[src/rtl/ram_arbiter_pkg.sv]
// Shared constants and tag types for the two-port RAM arbiter.
// Owner encoding doubles as the round-robin "favoured port" value.
package ram_pkg;
    localparam int AW = 5;
    localparam int DW = 32;

    localparam logic OWN_A = 1'b0;
    localparam logic OWN_B = 1'b1;

    typedef struct packed {
        logic valid;
        logic is_read;
        logic owner;
    } tag_t;

    localparam tag_t TAG_NONE = '{valid: 1'b0, is_read: 1'b0, owner: OWN_A};
endpackage

[src/rtl/ram_arbiter_if.sv]
// Requester A/B handshake signals plus the RAM command/data bus.
// slave = arbiter side; master = requesters and the RAM instance.
interface ram_arbiter_if;
    import ram_pkg::*;

    logic          a_req, a_we, a_gnt, a_rvalid;
    logic [AW-1:0] a_addr;
    logic [DW-1:0] a_wdata, a_rdata;

    logic          b_req, b_we, b_gnt, b_rvalid;
    logic [AW-1:0] b_addr;
    logic [DW-1:0] b_wdata, b_rdata;

    logic          ram_cen, ram_wen;
    logic [AW-1:0] ram_addr;
    logic [DW-1:0] ram_din, ram_dout;

    modport slave (
        input  a_req, a_we, a_addr, a_wdata,
        output a_gnt, a_rvalid, a_rdata,
        input  b_req, b_we, b_addr, b_wdata,
        output b_gnt, b_rvalid, b_rdata,
        output ram_cen, ram_wen, ram_addr, ram_din,
        input  ram_dout
    );

    modport master (
        output a_req, a_we, a_addr, a_wdata,
        input  a_gnt, a_rvalid, a_rdata,
        output b_req, b_we, b_addr, b_wdata,
        input  b_gnt, b_rvalid, b_rdata,
        input  ram_cen, ram_wen, ram_addr, ram_din,
        output ram_dout
    );
endinterface

[src/rtl/ram_arbiter_rr_arb2.sv]
// Two-way round-robin arbiter: the pointer names the port that wins a tie
// and moves to the other port whenever anything is granted.
module rr_arb2
    import ram_pkg::*;
(
    input  logic       clk,
    input  logic       rst_n,
    input  logic [1:0] req_i,
    output logic [1:0] gnt_o
);
    logic ptr_q, ptr_d;

    always_comb begin
        gnt_o = 2'b00;
        ptr_d = ptr_q;
        if (req_i[0] && (!req_i[1] || ptr_q == OWN_A)) begin
            gnt_o[0] = 1'b1;
            ptr_d    = OWN_B;
        end else if (req_i[1]) begin
            gnt_o[1] = 1'b1;
            ptr_d    = OWN_A;
        end
    end

    always_ff @(posedge clk or negedge rst_n) begin
        if (!rst_n) ptr_q <= OWN_A;
        else        ptr_q <= ptr_d;
    end
endmodule

[src/rtl/ram_arbiter.sv]
// Round-robin front end for a single-port synchronous RAM: registers the
// winning command, tracks read ownership through a 2-deep tag pipe, returns data.
module ram_arbiter
    import ram_pkg::*;
(
    input  logic          clk,
    input  logic          rst_n,
    ram_arbiter_if.slave  bus
);
    logic [1:0]    gnt;
    logic          any_gnt, sel_b, win_we;
    logic [AW-1:0] win_addr;
    logic [DW-1:0] win_wdata;

    logic          cen_q, cen_d, wen_q, wen_d;
    logic [AW-1:0] addr_q, addr_d;
    logic [DW-1:0] din_q, din_d;
    tag_t          tag1_q, tag1_d, tag2_q, tag2_d;
    logic          ret_rd;
    logic          a_rvalid_q, a_rvalid_d, b_rvalid_q, b_rvalid_d;
    logic [DW-1:0] a_rdata_q, a_rdata_d, b_rdata_q, b_rdata_d;

    rr_arb2 u_arb (
        .clk   (clk),
        .rst_n (rst_n),
        .req_i ({bus.b_req, bus.a_req}),
        .gnt_o (gnt)
    );

    assign bus.a_gnt = gnt[0];
    assign bus.b_gnt = gnt[1];

    assign any_gnt   = |gnt;
    assign sel_b     = gnt[1];
    assign win_we    = sel_b ? bus.b_we    : bus.a_we;
    assign win_addr  = sel_b ? bus.b_addr  : bus.a_addr;
    assign win_wdata = sel_b ? bus.b_wdata : bus.a_wdata;

    always_comb begin
        // addr/din hold on idle cycles so the RAM pins only toggle on real accesses
        cen_d  = any_gnt;
        wen_d  = any_gnt & win_we;
        addr_d = any_gnt ? win_addr  : addr_q;
        din_d  = any_gnt ? win_wdata : din_q;

        tag1_d.valid   = any_gnt;
        tag1_d.is_read = any_gnt & ~win_we;
        tag1_d.owner   = sel_b ? OWN_B : OWN_A;
        tag2_d         = tag1_q;

        ret_rd     = tag2_q.valid & tag2_q.is_read;
        a_rvalid_d = ret_rd & (tag2_q.owner == OWN_A);
        b_rvalid_d = ret_rd & (tag2_q.owner == OWN_B);
        a_rdata_d  = a_rvalid_d ? bus.ram_dout : a_rdata_q;
        b_rdata_d  = b_rvalid_d ? bus.ram_dout : b_rdata_q;
    end

    always_ff @(posedge clk or negedge rst_n) begin
        if (!rst_n) begin
            cen_q      <= 1'b0;
            wen_q      <= 1'b0;
            addr_q     <= '0;
            din_q      <= '0;
            tag1_q     <= TAG_NONE;
            tag2_q     <= TAG_NONE;
            a_rvalid_q <= 1'b0;
            b_rvalid_q <= 1'b0;
            a_rdata_q  <= '0;
            b_rdata_q  <= '0;
        end else begin
            cen_q      <= cen_d;
            wen_q      <= wen_d;
            addr_q     <= addr_d;
            din_q      <= din_d;
            tag1_q     <= tag1_d;
            tag2_q     <= tag2_d;
            a_rvalid_q <= a_rvalid_d;
            b_rvalid_q <= b_rvalid_d;
            a_rdata_q  <= a_rdata_d;
            b_rdata_q  <= b_rdata_d;
        end
    end

    assign bus.ram_cen  = cen_q;
    assign bus.ram_wen  = wen_q;
    assign bus.ram_addr = addr_q;
    assign bus.ram_din  = din_q;
    assign bus.a_rvalid = a_rvalid_q;
    assign bus.a_rdata  = a_rdata_q;
    assign bus.b_rvalid = b_rvalid_q;
    assign bus.b_rdata  = b_rdata_q;
endmodule

[src/flat_wrapper.sv]
// flat-port wrapper written by rule: the top's interface ports become plain ports
module ram_arbiter_flat import ram_pkg::*;
  (clk, rst_n, bus_a_req, bus_a_we, bus_a_addr, bus_a_wdata, bus_a_gnt, bus_a_rvalid, bus_a_rdata, bus_b_req, bus_b_we, bus_b_addr, bus_b_wdata, bus_b_gnt, bus_b_rvalid, bus_b_rdata, bus_ram_cen, bus_ram_wen, bus_ram_addr, bus_ram_din, bus_ram_dout);
  ram_arbiter_if bus_i ();
  input  logic clk;
  input  logic rst_n;
  input wire logic [$bits(bus_i.a_req)-1:0] bus_a_req;
  input wire logic [$bits(bus_i.a_we)-1:0] bus_a_we;
  input wire logic [$bits(bus_i.a_addr)-1:0] bus_a_addr;
  input wire logic [$bits(bus_i.a_wdata)-1:0] bus_a_wdata;
  output wire logic [$bits(bus_i.a_gnt)-1:0] bus_a_gnt;
  output wire logic [$bits(bus_i.a_rvalid)-1:0] bus_a_rvalid;
  output wire logic [$bits(bus_i.a_rdata)-1:0] bus_a_rdata;
  input wire logic [$bits(bus_i.b_req)-1:0] bus_b_req;
  input wire logic [$bits(bus_i.b_we)-1:0] bus_b_we;
  input wire logic [$bits(bus_i.b_addr)-1:0] bus_b_addr;
  input wire logic [$bits(bus_i.b_wdata)-1:0] bus_b_wdata;
  output wire logic [$bits(bus_i.b_gnt)-1:0] bus_b_gnt;
  output wire logic [$bits(bus_i.b_rvalid)-1:0] bus_b_rvalid;
  output wire logic [$bits(bus_i.b_rdata)-1:0] bus_b_rdata;
  output wire logic [$bits(bus_i.ram_cen)-1:0] bus_ram_cen;
  output wire logic [$bits(bus_i.ram_wen)-1:0] bus_ram_wen;
  output wire logic [$bits(bus_i.ram_addr)-1:0] bus_ram_addr;
  output wire logic [$bits(bus_i.ram_din)-1:0] bus_ram_din;
  input wire logic [$bits(bus_i.ram_dout)-1:0] bus_ram_dout;
  assign bus_i.a_req = bus_a_req;
  assign bus_i.a_we = bus_a_we;
  assign bus_i.a_addr = bus_a_addr;
  assign bus_i.a_wdata = bus_a_wdata;
  assign bus_a_gnt = bus_i.a_gnt;
  assign bus_a_rvalid = bus_i.a_rvalid;
  assign bus_a_rdata = bus_i.a_rdata;
  assign bus_i.b_req = bus_b_req;
  assign bus_i.b_we = bus_b_we;
  assign bus_i.b_addr = bus_b_addr;
  assign bus_i.b_wdata = bus_b_wdata;
  assign bus_b_gnt = bus_i.b_gnt;
  assign bus_b_rvalid = bus_i.b_rvalid;
  assign bus_b_rdata = bus_i.b_rdata;
  assign bus_ram_cen = bus_i.ram_cen;
  assign bus_ram_wen = bus_i.ram_wen;
  assign bus_ram_addr = bus_i.ram_addr;
  assign bus_ram_din = bus_i.ram_din;
  assign bus_i.ram_dout = bus_ram_dout;
  ram_arbiter u_core (.clk(clk), .rst_n(rst_n), .bus(bus_i));
endmodule
[config.mk]
export PLATFORM = asap7
export DESIGN_NAME = ram_arbiter_flat
export DESIGN_NICKNAME = d
export VERILOG_FILES = /design/src/rtl/ram_arbiter_pkg.sv /design/src/rtl/ram_arbiter_if.sv /design/src/rtl/ram_arbiter_rr_arb2.sv /design/src/rtl/ram_arbiter.sv /design/src/flat_wrapper.sv
export SDC_FILE = /design/constraint.sdc
export NUM_CORES = 1
export LEC_CHECK = 0
export BUFFER_PORTS_ARGS = -buffer_cell BUFx2_ASAP7_75t_R
export CORE_MARGIN = 1.2
export CORE_UTILIZATION = 54
export CORNER = TC
export DETAILED_ROUTE_END_ITERATION = 8
export PLACE_DENSITY = 0.87
export SYNTH_ARGS = -nofsm -noshare
export SYNTH_HDL_FRONTEND = slang
export SYNTH_SLANG_ARGS = --single-unit
[constraint.sdc]
# times in ps, capacitances in fF
create_clock -name clk -period 390 [get_ports clk]
set_input_delay 58.5 -clock clk [delete_from_list [all_inputs] [get_ports clk]]
set_output_delay 58.5 -clock clk [all_outputs]
set_load 2 [all_outputs]
# --- After elaboration in Yosys (flattened, before gate mapping) ---
# Cells that the tools add are included.
word_totals:
  output_inout_bits: 107
  ramBits: 0
  n_memories: 0
  latch_bits: 0
  regBits: 111
  word_cells: 36
  rom_bits: 0
  inputBits: 112
op_classes:
  addsub: 0
  mul: 0
  shifts: 0
  n_bitwise: 8
  n_reduce_logical: 5
  n_lt_le_gt_ge: 0
  eq_ne: 0
  muxes: 9
  div: 0
op_table:
  columns: ["operator", "count"]
  rows:
  - ["$mux W32", 1]
  - ["$mux W1", 7]
  - ["$and A1 B1 Y1", 5]
  - ["$mux W5", 1]
  - ["$not A1 Y1", 3]
  - ["$reduce_bool A2 Y1", 1]
  - ["$reduce_or A2 Y1", 1]
  - ["$logic_and A1 B1 Y1", 1]
  - ["$logic_not A1 Y1", 1]
  - ["$logic_or A1 B1 Y1", 1]

# --- Logic depth before layout (Yosys ltp) ---
# Gate-level depths: netlist of the first run.
depth:
  ltp_word: 7
  mapped_depth: 5
  ltp_nobuf: 3

# --- By module ---
# Synthesis of the first run repeated with hierarchy kept, for this count alone.
unflattened:
  hier_cells: 544
  hier_area_um2: 76.195
modules_own_cells:
  columns: ["module", "area_per_inst_um2", "seq_area_each_um2", "instances", "cells_each"]
  rows:
  - ["ram_arbiter", 75.145, 41.699, 1, 536]
  - ["rr_arb2", 1.050, 0.379, 1, 8]

# --- Worst setup path after synthesis of the first run ---
# OpenSTA, ideal clock, no wires.
synth_path:
  path_type: "reg2reg"
  startpoint: "register u_core.u_arb.ptr_q"
  endpoint: "register u_core.din_q[10] (netlist: u_core.bus.ram_din[10])"
  stages_incl_launch_ff: 6
  period_less_slack_ps: 225.6
  setup_time_ps: 19.4
  arrival_time_ps: 206.2
  path_slack_ps: 164.4
  path_cell_list: "DFFASRHQNx1 > NAND2x2 > AND2x2 > BUFx6f > BUFx2 > AO222x2"
synth_via:
  elab_chain_cells: 5
  word_cells_on_any_way: 7
  cone_classes: "3 x mux; 1 x bitwise; 3 x reduce/logical"
synth_lines:
  columns: ["element", "line", "rtl"]
  rows:
  - ["from (decl)", "ram_arbiter_rr_arb2.sv:11", "logic ptr_q, ptr_d;"]
  - ["from (signal assigned)", "ram_arbiter_rr_arb2.sv:27", "else ptr_q <= ptr_d;"]
  - ["$not A1 Y1 *", "ram_arbiter_rr_arb2.sv:16", "if (req_i[0] && (!req_i[1] || ptr_q == OWN_A)) begin"]
  - ["$logic_or A1 B1 Y1 *", "ram_arbiter_rr_arb2.sv:16", null]
  - ["$logic_and A1 B1 Y1 *", "ram_arbiter_rr_arb2.sv:16", null]
  - ["$mux W1", "ram_arbiter_rr_arb2.sv:16", null]
  - ["$mux W32 or $reduce_or A2 Y1 (tied branches)", "ram_arbiter.sv:37, ram_arbiter.sv:33", null]
  - ["to (signal assigned)", "ram_arbiter.sv:74", "din_q <= din_d;"]
  - ["to (decl)", "ram_arbiter.sv:17", "logic [DW-1:0] din_q, din_d;"]
# Every way passes the cells marked *; elsewhere a longest branch is shown, timed or not.
# A chain may end at the register's enable or synchronous reset.

# --- Worst setup path in the final report of the first run ---
layout_path:
  startpoint: "register u_core.u_arb.ptr_q"
  endpoint: "output bus_a_gnt"
layout_via:
  elab_chain_cells: 4
layout_lines:
  columns: ["element", "line", "rtl"]
  rows:
  - ["$not A1 Y1", "ram_arbiter_rr_arb2.sv:16", null]
  - ["$logic_or A1 B1 Y1", "ram_arbiter_rr_arb2.sv:16", null]
  - ["$logic_and A1 B1 Y1", "ram_arbiter_rr_arb2.sv:16", null]
  - ["$mux W1", "ram_arbiter_rr_arb2.sv:16", null]
  - ["to (decl)", "flat_wrapper.sv:11", "output wire logic [$bits(bus_i.a_gnt)-1:0] bus_a_gnt;"]
# Every way passes these cells.

==> results of run 1 <==
-- critical path, delay by kind of cell (launching register included) --
kind	cells	cell delay, ps
AO/OA/AOI/OAI	1	82
flip-flops	1	88
buffers and inverters	1	42
-- state kept, by name, summed over array words and instances, names as in the netlist --
signal and count:
u_core.bus.a_rvalid 1, u_core.bus.ram_addr 5, u_core.bus.b_rdata 32, u_core.bus.ram_wen 1
u_core.bus.a_rdata 32, u_core.bus.ram_din 32, u_core.bus.b_rvalid 1, u_core.tag1_q 3
u_core.tag2_q 3, u_core.u_arb.ptr_q 1
-- area by class of cell --
| class | instances | area share (%) |
|---|---|---|
| tie cells | 111 | 5.20 |
| clock inverters | 1 | 0.0781 |
| well taps | 82 | 2.56 |
| clock buffers | 15 | 2.14 |
| flip-flops and latches | 111 | 45.1 |
| inverters | 112 | 5.29 |
| multi-input cells | 184 | 22.1 |
| repair buffers | 223 | 17.6 |
-- Yosys cell counts (all sizes together) --
cell / n / share of area [%]
NOR2: 5 / 0.62
AND2: 32 / 4.0
INV: 112 / 7.0
NAND2: 1 / 0.21
BUF: 28 / 3.7
OR3: 1 / 0.15
OR2: 2 / 0.25
AND3: 3 / 0.37
AO21: 65 / 8.5
AOI21: 32 / 5.3
AO32: 2 / 0.33
DFFASRHQN: 111 / 60
OAI21: 1 / 0.17
AO222: 34 / 8.5
AO221: 3 / 0.62
OA21: 3 / 0.44
TIEHI: 1 / 0.062
-- worst max path at each step --
| stage | to | slack (ps) | start |
|---|---|---|---|
| 5_1_grt | bus_a_gnt | 42 | u_core.u_arb.ptr_q |
| 6_report | bus_a_gnt | 52 | u_core.u_arb.ptr_q |
| 3_5_place_dp | u_core.bus.ram_din[2] | 111 | bus_a_req |
| 3_3_place_gp | u_core.bus.ram_din[3] | 118 | bus_a_req |
| 4_1_cts | bus_a_gnt | 53 | u_core.u_arb.ptr_q |
| 2_1_floorplan | u_core.bus.ram_din[10] | 164 | u_core.u_arb.ptr_q |
-- per-layer routing --
metal	part of all wire, %	wire [um]	GRT usage [%]	vias to the layer above
M1	-	-	-	1947
M2	33	538	23.0	2766
M3	44	725	18.4	511
M4	18	291	5.91	88
M5	5.5	91	4.48	0
M6	0	0	0	0
M7	0	0	0	-
-- power by group through the flow --
stage,Clock (mW),Sequential [mW],Combinational (mW)
after floorplan,0,0.410,0.223
after global placement,0,0.414,0.335
after detailed placement,0,0.416,0.340
after CTS,0.198,0.407,0.341
after global routing,0.208,0.410,0.357
final,0.199,0.407,0.338
-- cell families after synthesis --
| group | count (synthesis) | share of synthesized area [%] |
|---|---|---|
| other | 1 | 0.0622 |
| and+or+nand+nor | 44 | 5.58 |
| buffers and inverters | 140 | 10.7 |
| AOI/OAI and AO/OA | 140 | 23.8 |
| DFF | 111 | 59.9 |
-- metrics by stage --
stage          total power [mW]  setup WS [ps]  instances
2_1_floorplan             0.633            164        546
3_3_place_gp              0.749            118        823
3_5_place_dp              0.756            111        823
4_1_cts                   0.946           52.5        839
5_1_grt                   0.975           42.3        839
6_report                  0.944           51.9        839
==> results.json, run 1 <==
{
  "start_util_pct": 56.0,
  "layout.nets": 864,
  "fill_cells": 607,
  "core_um2": 126,
  "layout_common_cells": "217 x BUFx2, 111 x DFFASRHQNx1, 111 x TIEHIx1",
  "rows": 41,
  "vias_per_cell": 6.33,
  "postSynthCellCount": 436,
  "cts_sinks": 111,
  "drcViolationCount": 0,
  "worstPathArrival_ps": 280,
  "antenna_cells": 0,
  "grt_pass1_vias": 5072,
  "ioPinCount": 219,
  "root_buffer": "BUFx4",
  "cts_made_buffers": 9,
  "clk_latency_ps": 65,
  "port_buffers": 218,
  "routed_wl_mm": 1.65,
  "end_kind": "primary output",
  "reg2reg_from": "u_core.tag2_q[2]",
  "p_leak_nw": 56.7,
  "cts_hold_buf": 0,
  "vdd_drop_max_mv": 3.52,
  "switching_share_pct": 32.6,
  "finClkSkew_ps": 4.00,
  "post-cts-setup-buffer-count": 0,
  "period_minus_slack_ps": 338,
  "synth-seq-cells": 111,
  "dp_hpwl_mm": 1.31,
  "dieArea_um2": 191,
  "finalSetupViolCount": 0,
  "critPathMaxStageDelay_ps": 88,
  "ys_types": 23,
  "multi_input_area_um2": 20.7,
  "clk_pin_slew_ps": 29,
  "dieWidth_um": 13.8,
  "drt_iter0_drc": 131,
  "worstSetupPathType": "flip-flop to primary output",
  "critPathSlowestCell": "DFFASRHQNx1",
  "min_period_over_period_pct": 86.7,
  "tns_ps": 0,
  "timing.slew.headroom_pct": 32.3,
  "reg2reg_depth": 3,
  "syn_area_um2": 70.3,
  "syn2layout_area_growth_pct": 32.8,
  "grt_use_total_pct": 10.3,
  "ctsResizeCount": 0,
  "vias": 5312,
  "drv_slew": 0,
  "synth_seq_area_share_pct": 59.9,
  "postRouteAntennaNets": 0,
  "tightest_slew_ps": 217,
  "cts_tree": "done",
  "seq_area_um2": 42.1,
  "postLayoutCellArea_um2": 93.4,
  "cp.required_ps": 332,
  "hold_violations": 0,
  "drv_cap": 0,
  "placed_cell_area_um2": 91.3,
  "p_int_uw": 636,
  "r2r-end": "u_core.bus.b_rdata[28]",
  "drt_pass1_iterations": 2,
  "p_sw_uw": 307,
  "cp_cell_sequence": "OA21x2, BUFx2",
  "wire_per_inst_um": 1.96,
  "hp-class": "primary input to async pin",
  "syn_area_per_cell_um2": 0.161,
  "synth_warnings": 1,
  "grt_max_degree": 47,
  "final_util_pct": 74.4,
  "outcome": "completed",
  "grt_pass1_wl_mm": 2.57,
  "p_comb_share_pct": 35.9,
  "die_h_um": 13.8,
  "crit_fanout": 37,
  "seqPwrFrac_pct": 43.1,
  "cts_buffer_depth": 2,
  "htreeDepth": 3,
  "power_density_nw_per_um2": 10100,
  "grt.overflow.total": 0,
  "max_freq_mhz": 2960,
  "drive_above_1_share_pct": 44.0,
  "clock_power_share_pct": 21.0,
  "reg2reg_slack_ps": 103,
  "rsz0062_at_grt": "false",
  "gp_congestion": 0.548,
  "crit_path_start_kind": "flip-flop",
  "layout_commonest_cell": "BUFx2",
  "holdWs_ps": 2.89
}
Power figures use the tool's default switching activity.
==> run 2: changes to the inputs <==
--- a/config.mk
+++ b/config.mk
@@ -6,11 +6,12 @@
 export NUM_CORES = 1
 export LEC_CHECK = 0
 export BUFFER_PORTS_ARGS = -buffer_cell BUFx2_ASAP7_75t_R
-export CORE_MARGIN = 1.2
+export CORE_MARGIN = 1
 export CORE_UTILIZATION = 54
 export CORNER = TC
 export DETAILED_ROUTE_END_ITERATION = 8
 export PLACE_DENSITY = 0.87
+export SETUP_SLACK_MARGIN = 5.0
 export SYNTH_ARGS = -nofsm -noshare
 export SYNTH_HDL_FRONTEND = slang
 export SYNTH_SLANG_ARGS = --single-unit
==> run 2 against run 1 <==
  * Register-to-register slack gained 5 ps
  * Final area shrank 0.16%
  * Sequential cell count is the same
  * Core utilization shrank 0.12 points
  * Sequential share of layout area grew 0.070 points
  * Sequential power is essentially flat
  * Wire length shrank 5.5%
==> results.json, run 2 (synthesis results as in run 1) <==
{
  "outcome": "completed",
  "drive_above_1_share_pct": 43.8,
  "grt_use_total_pct": 10.8,
  "crit_start": "u_core.u_arb.ptr_q",
  "layout.nets": 863,
  "postRouteAntennaNets": 0,
  "worstSetupPathType": "flip-flop to primary output",
  "drv_slew": 0,
  "fill_cells": 573,
  "reg2reg_slack_ps": 108,
  "dieArea_um2": 180,
  "routed_wl_mm": 1.56,
  "period_minus_slack_ps": 338,
  "worstSetupEndpoint": "bus_a_gnt",
  "cts_hold_buf": 0,
  "grt_pass1_vias": 5186,
  "port_buffers": 218,
  "vias_per_cell": 6.35,
  "root_buffer": "BUFx4",
  "dp_slack_ps": 112,
  "crit_path_start_kind": "flip-flop",
  "gp_congestion": 0.577,
  "min_period_over_period_pct": 86.6,
  "power_density_nw_per_um2": 10000,
  "rsz0062_at_grt": "false",
  "drt_pass1_iterations": 4,
  "hp-class": "primary input to flip-flop",
  "grt.overflow.total": 0,
  "setup_slack_ps": 52.3,
  "grt_max_degree": 58,
  "r2r-end": "u_core.bus.b_rdata[22]",
  "worstPathArrival_ps": 279,
  "reg2reg_depth": 3,
  "tns_ps": 0,
  "rows": 41,
  "cts_made_buffers": 9,
  "multi_input_area_um2": 20.7,
  "reg2reg_from": "u_core.tag2_q[1]",
  "drcViolationCount": 0,
  "finClkSkew_ps": 4.66,
  "drt_iter0_drc": 172,
  "vias": 5311,
  "crit_fanout": 37,
  "seq_area_um2": 42.1,
  "cts_tree": "done",
  "grt_pass1_wl_mm": 2.49,
  "core_um2": 126,
  "wire_per_inst_um": 1.86,
  "htreeDepth": 3,
  "clk_latency_ps": 65,
  "clk_pin_slew_ps": 29,
  "start_util_pct": 56.0,
  "layout_commonest_cell": "BUFx2",
  "tightest_slew_ps": 206,
  "drv_cap": 0,
  "antenna_cells": 0,
  "timing.slew.headroom_pct": 35.5,
  "post-cts-setup-buffer-count": 0,
  "finalSetupViolCount": 0,
  "die_h_um": 13.4,
  "final_util_pct": 74.3,
  "max_freq_mhz": 2960,
  "layout_common_cells": "217 x BUFx2, 111 x DFFASRHQNx1, 111 x TIEHIx1",
  "dieWidth_um": 13.4,
  "cp.required_ps": 332,
  "cts_buffer_depth": 2,
  "vdd_drop_max_mv": 3.91,
  "ioPinCount": 219,
  "hold_violations": 0,
  "ctsResizeCount": 0,
  "cts_sinks": 111,
  "p_leak_nw": 56.6,
  "dp_hpwl_mm": 1.22,
  "end_kind": "primary output",
  "syn2layout_area_growth_pct": 32.6
}
run 2: changes by cell type in the layout (fill, tap and decap cells not counted), sizes merged:
cell | before | now
BUF | 238 | 236
run 2: final cells by class:
type | instances | share of cell area [%]
flip-flops and latches | 111 | 45.1
multi-input cells | 184 | 22.2
tie cells | 111 | 5.21
clock inverters | 1 | 0.0782
inverters | 112 | 5.30
clock buffers | 14 | 2.02
repair buffers | 222 | 17.6
well taps | 82 | 2.56
run 2: metrics by stage:
step           total power [mW]  std cells  instance area [um^2]  hold slack (ps)
6_report                  0.937        837                  93.3             7.01
5_1_grt                   0.969        837                  93.3             3.37
4_1_cts                   0.940        837                  93.3             5.65
3_5_place_dp              0.754        822                  91.3             47.4
3_3_place_gp              0.748        822                  91.3             47.2
2_1_floorplan             0.633        546                  75.1             37.3
run 2: worst min path at each step:
stage | slack [ps] | to | depth (start not counted) | startpoint
finish | 7 | u_core.u_arb.ptr_q | 2 | bus_b_req
CTS | 6 | u_core.u_arb.ptr_q | 2 | bus_b_req
floorplan | 37 | u_core.bus.a_rdata[0] | 0 | rst_n
global placement | 47 | u_core.tag2_q[1] | 1 | u_core.tag1_q[1]
global route | 3 | u_core.u_arb.ptr_q | 2 | bus_b_req
detailed placement | 47 | u_core.tag2_q[1] | 1 | u_core.tag1_q[1]
run 2: routing by layer:
metal / track usage [%] / routed length, um
M6: 0 / 0
M7: 0 / 0
M2: 24.3 / 502
M5: 3.84 / 77
M4: 6.46 / 288
M3: 19.3 / 686
run 2: report_power, final:
group	total, mW	leakage (nW)	switching (mW)	internal (mW)
Clock	0.193	2.55	0.101	0.0921
Combinational	0.337	35.1	0.168	0.169
Sequential	0.407	19.0	0.0361	0.371
Total	0.937	56.6	0.305	0.632
run 2: critical path, cell delays in order (launching register included):
cell and delay [ps]:
DFFASRHQNx1 89, OA21x2 81, BUFx2 42
==> run 3: changes to the inputs <==
--- a/config.mk
+++ b/config.mk
@@ -6,11 +6,11 @@
 export NUM_CORES = 1
 export LEC_CHECK = 0
 export BUFFER_PORTS_ARGS = -buffer_cell BUFx2_ASAP7_75t_R
-export CORE_MARGIN = 1
-export CORE_UTILIZATION = 54
+export CORE_UTILIZATION = 50
 export CORNER = TC
 export DETAILED_ROUTE_END_ITERATION = 8
-export PLACE_DENSITY = 0.87
+export GPL_TIMING_DRIVEN = 0
+export PLACE_DENSITY = 0.82
 export SETUP_SLACK_MARGIN = 5.0
 export SYNTH_ARGS = -nofsm -noshare
 export SYNTH_HDL_FRONTEND = slang
==> constraint.sdc (replaced) <==
# times in ps, capacitances in fF
create_clock -name clk -period 370 [get_ports clk]
set_input_delay 55.5 -clock clk [delete_from_list [all_inputs] [get_ports clk]]
set_output_delay 55.5 -clock clk [all_outputs]
set_load 2 [all_outputs]
==> run 3 against run 2 <==
  * The run now ends with negative hold slack unresolved
  * Global-route usage down 0.31 points
  * First-iteration DRC count down 19%
  * Worst setup slack worse by 19 ps
  * Largest cell class unchanged
  * Highest routed layer unchanged
==> results.json, run 3 (synthesis results as in run 1) <==
{
  "dp_hpwl_mm": 1.34,
  "drcViolationCount": 0,
  "gp_congestion": 0.581,
  "worstPathArrival_ps": 281,
  "timing.slew.headroom_pct": 52.8,
  "drv_slew": 0,
  "hold_violations": 1,
  "rsz0062_at_grt": "false",
  "grt_pass1_wl_mm": 2.60,
  "routed_wl_mm": 1.64,
  "htreeDepth": 3,
  "layout_common_cells": "237 x BUFx2, 111 x DFFASRHQNx1, 111 x TIEHIx1",
  "postRouteAntennaNets": 0,
  "finalSetupViolCount": 0,
  "p_leak_nw": 60.3,
  "layout.nets": 889,
  "dp.cells": 852,
  "post-cts-setup-buffer-count": 0,
  "clk_latency_ps": 65,
  "ctsResizeCount": 0,
  "dieWidth_um": 13.9,
  "tns_ps": 0,
  "grt_pass1_vias": 5405,
  "worstSetupPathType": "flip-flop to primary output",
  "outcome": "complete, but fails checks",
  "max_freq_mhz": 2970,
  "fin_cells": 867,
  "drt_pass1_iterations": 5,
  "ioPinCount": 219,
  "antenna_cells": 0,
  "clk_pin_slew_ps": 28,
  "vias_per_cell": 6.21,
  "start_util_pct": 51.2,
  "period_minus_slack_ps": 336,
  "cts_buffer_depth": 2,
  "vdd_drop_max_mv": 4.65,
  "root_buffer": "BUFx4",
  "cts_made_buffers": 9,
  "wire_per_inst_um": 1.90,
  "tightest_slew_ps": 151,
  "crit_path_start_kind": "flip-flop",
  "min_period_over_period_pct": 90.9,
  "drive_above_1_share_pct": 45.7,
  "cp.required_ps": 315,
  "finClkSkew_ps": 4.23,
  "layout_commonest_cell": "BUFx2",
  "dieArea_um2": 192,
  "cts_sinks": 111,
  "drv_cap": 0,
  "power_density_nw_per_um2": 10200,
  "hp-class": "primary input to async pin",
  "grt_max_degree": 44,
  "grt.overflow.total": 0,
  "crit_fanout": 11,
  "fill_cells": 685,
  "syn2layout_area_growth_pct": 36.3,
  "cts_tree": "done",
  "rows": 43,
  "port_buffers": 218,
  "grt_use_total_pct": 10.4,
  "vias": 5388,
  "holdWs_ps": -0.184,
  "core_um2": 137,
  "drt_iter0_drc": 140,
  "end_kind": "primary output",
  "violations": "negative hold slack",
  "cts_hold_buf": 0,
  "die_h_um": 13.9
}
## run 3: cell type report
cell class	count	area (um^2)	area share (%)
tap	86	2.51	2.62
timing repair buffer	220	16.5	17.3
multi-input combinational	184	20.7	21.6
tie	111	4.86	5.07
sequential	111	42.1	43.9
clock buffer	15	1.66	1.73
inverter	112	4.94	5.16
buffer	28	2.58	2.69
## run 3: where the power goes
| part | switching, mW | internal, mW |
|---|---|---|
| sequential | 0.0367 | 0.391 |
| clock | 0.105 | 0.0790 |
| combinational | 0.181 | 0.187 |
| total | 0.322 | 0.656 |
## run 3: worst paths after layout
path,start,to,slack [ps],cells past startpoint
max,u_core.u_arb.ptr_q,bus_b_gnt,34,4
min,rst_n,u_core.bus.b_rdata[24],-0.2,1
max reg2reg,u_core.u_arb.ptr_q,u_core.bus.ram_din[14],118,5
min reg2reg,u_core.tag1_q[0],u_core.tag2_q[0],46,1
max in group asynchronous,rst_n,u_core.bus.ram_din[4],267,2
min in group clk,bus_b_req,u_core.u_arb.ptr_q,5,2
## run 3: per-stage QoR
step / worst slack [ps] / total power [mW] / util [%] / hold WS, ps / instance area [um^2]
final: 33.8 / 0.979 / 69.8 / -0.184 / 95.8
after global routing: 21.4 / 1.01 / 69.8 / 0.229 / 95.8
after CTS: 31.3 / 0.983 / 69.8 / 2.05 / 95.8
after detailed placement: 110 / 0.806 / 68.6 / 47.8 / 94.2
after global placement: 113 / 0.798 / 68.1 / 46.8 / 93.5
after floorplan: 144 / 0.667 / - / 34.3 / 75.1
## run 3: routing by layer
layer  part of all wire [%]  global-route usage (%)  up-vias  wire (um)
M1                        -                       -     1996          -
M2                       32                    21.7     2835        534
M3                       46                    19.8      468        751
M4                       17                    6.54       89        284
M5                      4.4                    3.94        0         73
M6                        0                       0        0          0
M7                        0                       0        -          0
## run 3: critical path, stage by stage, from the launching register on
cell         delay [ps]
DFFASRHQNx1          90
NAND2x2              31
AND2x2               28
BUFx2                34
BUFx2                30
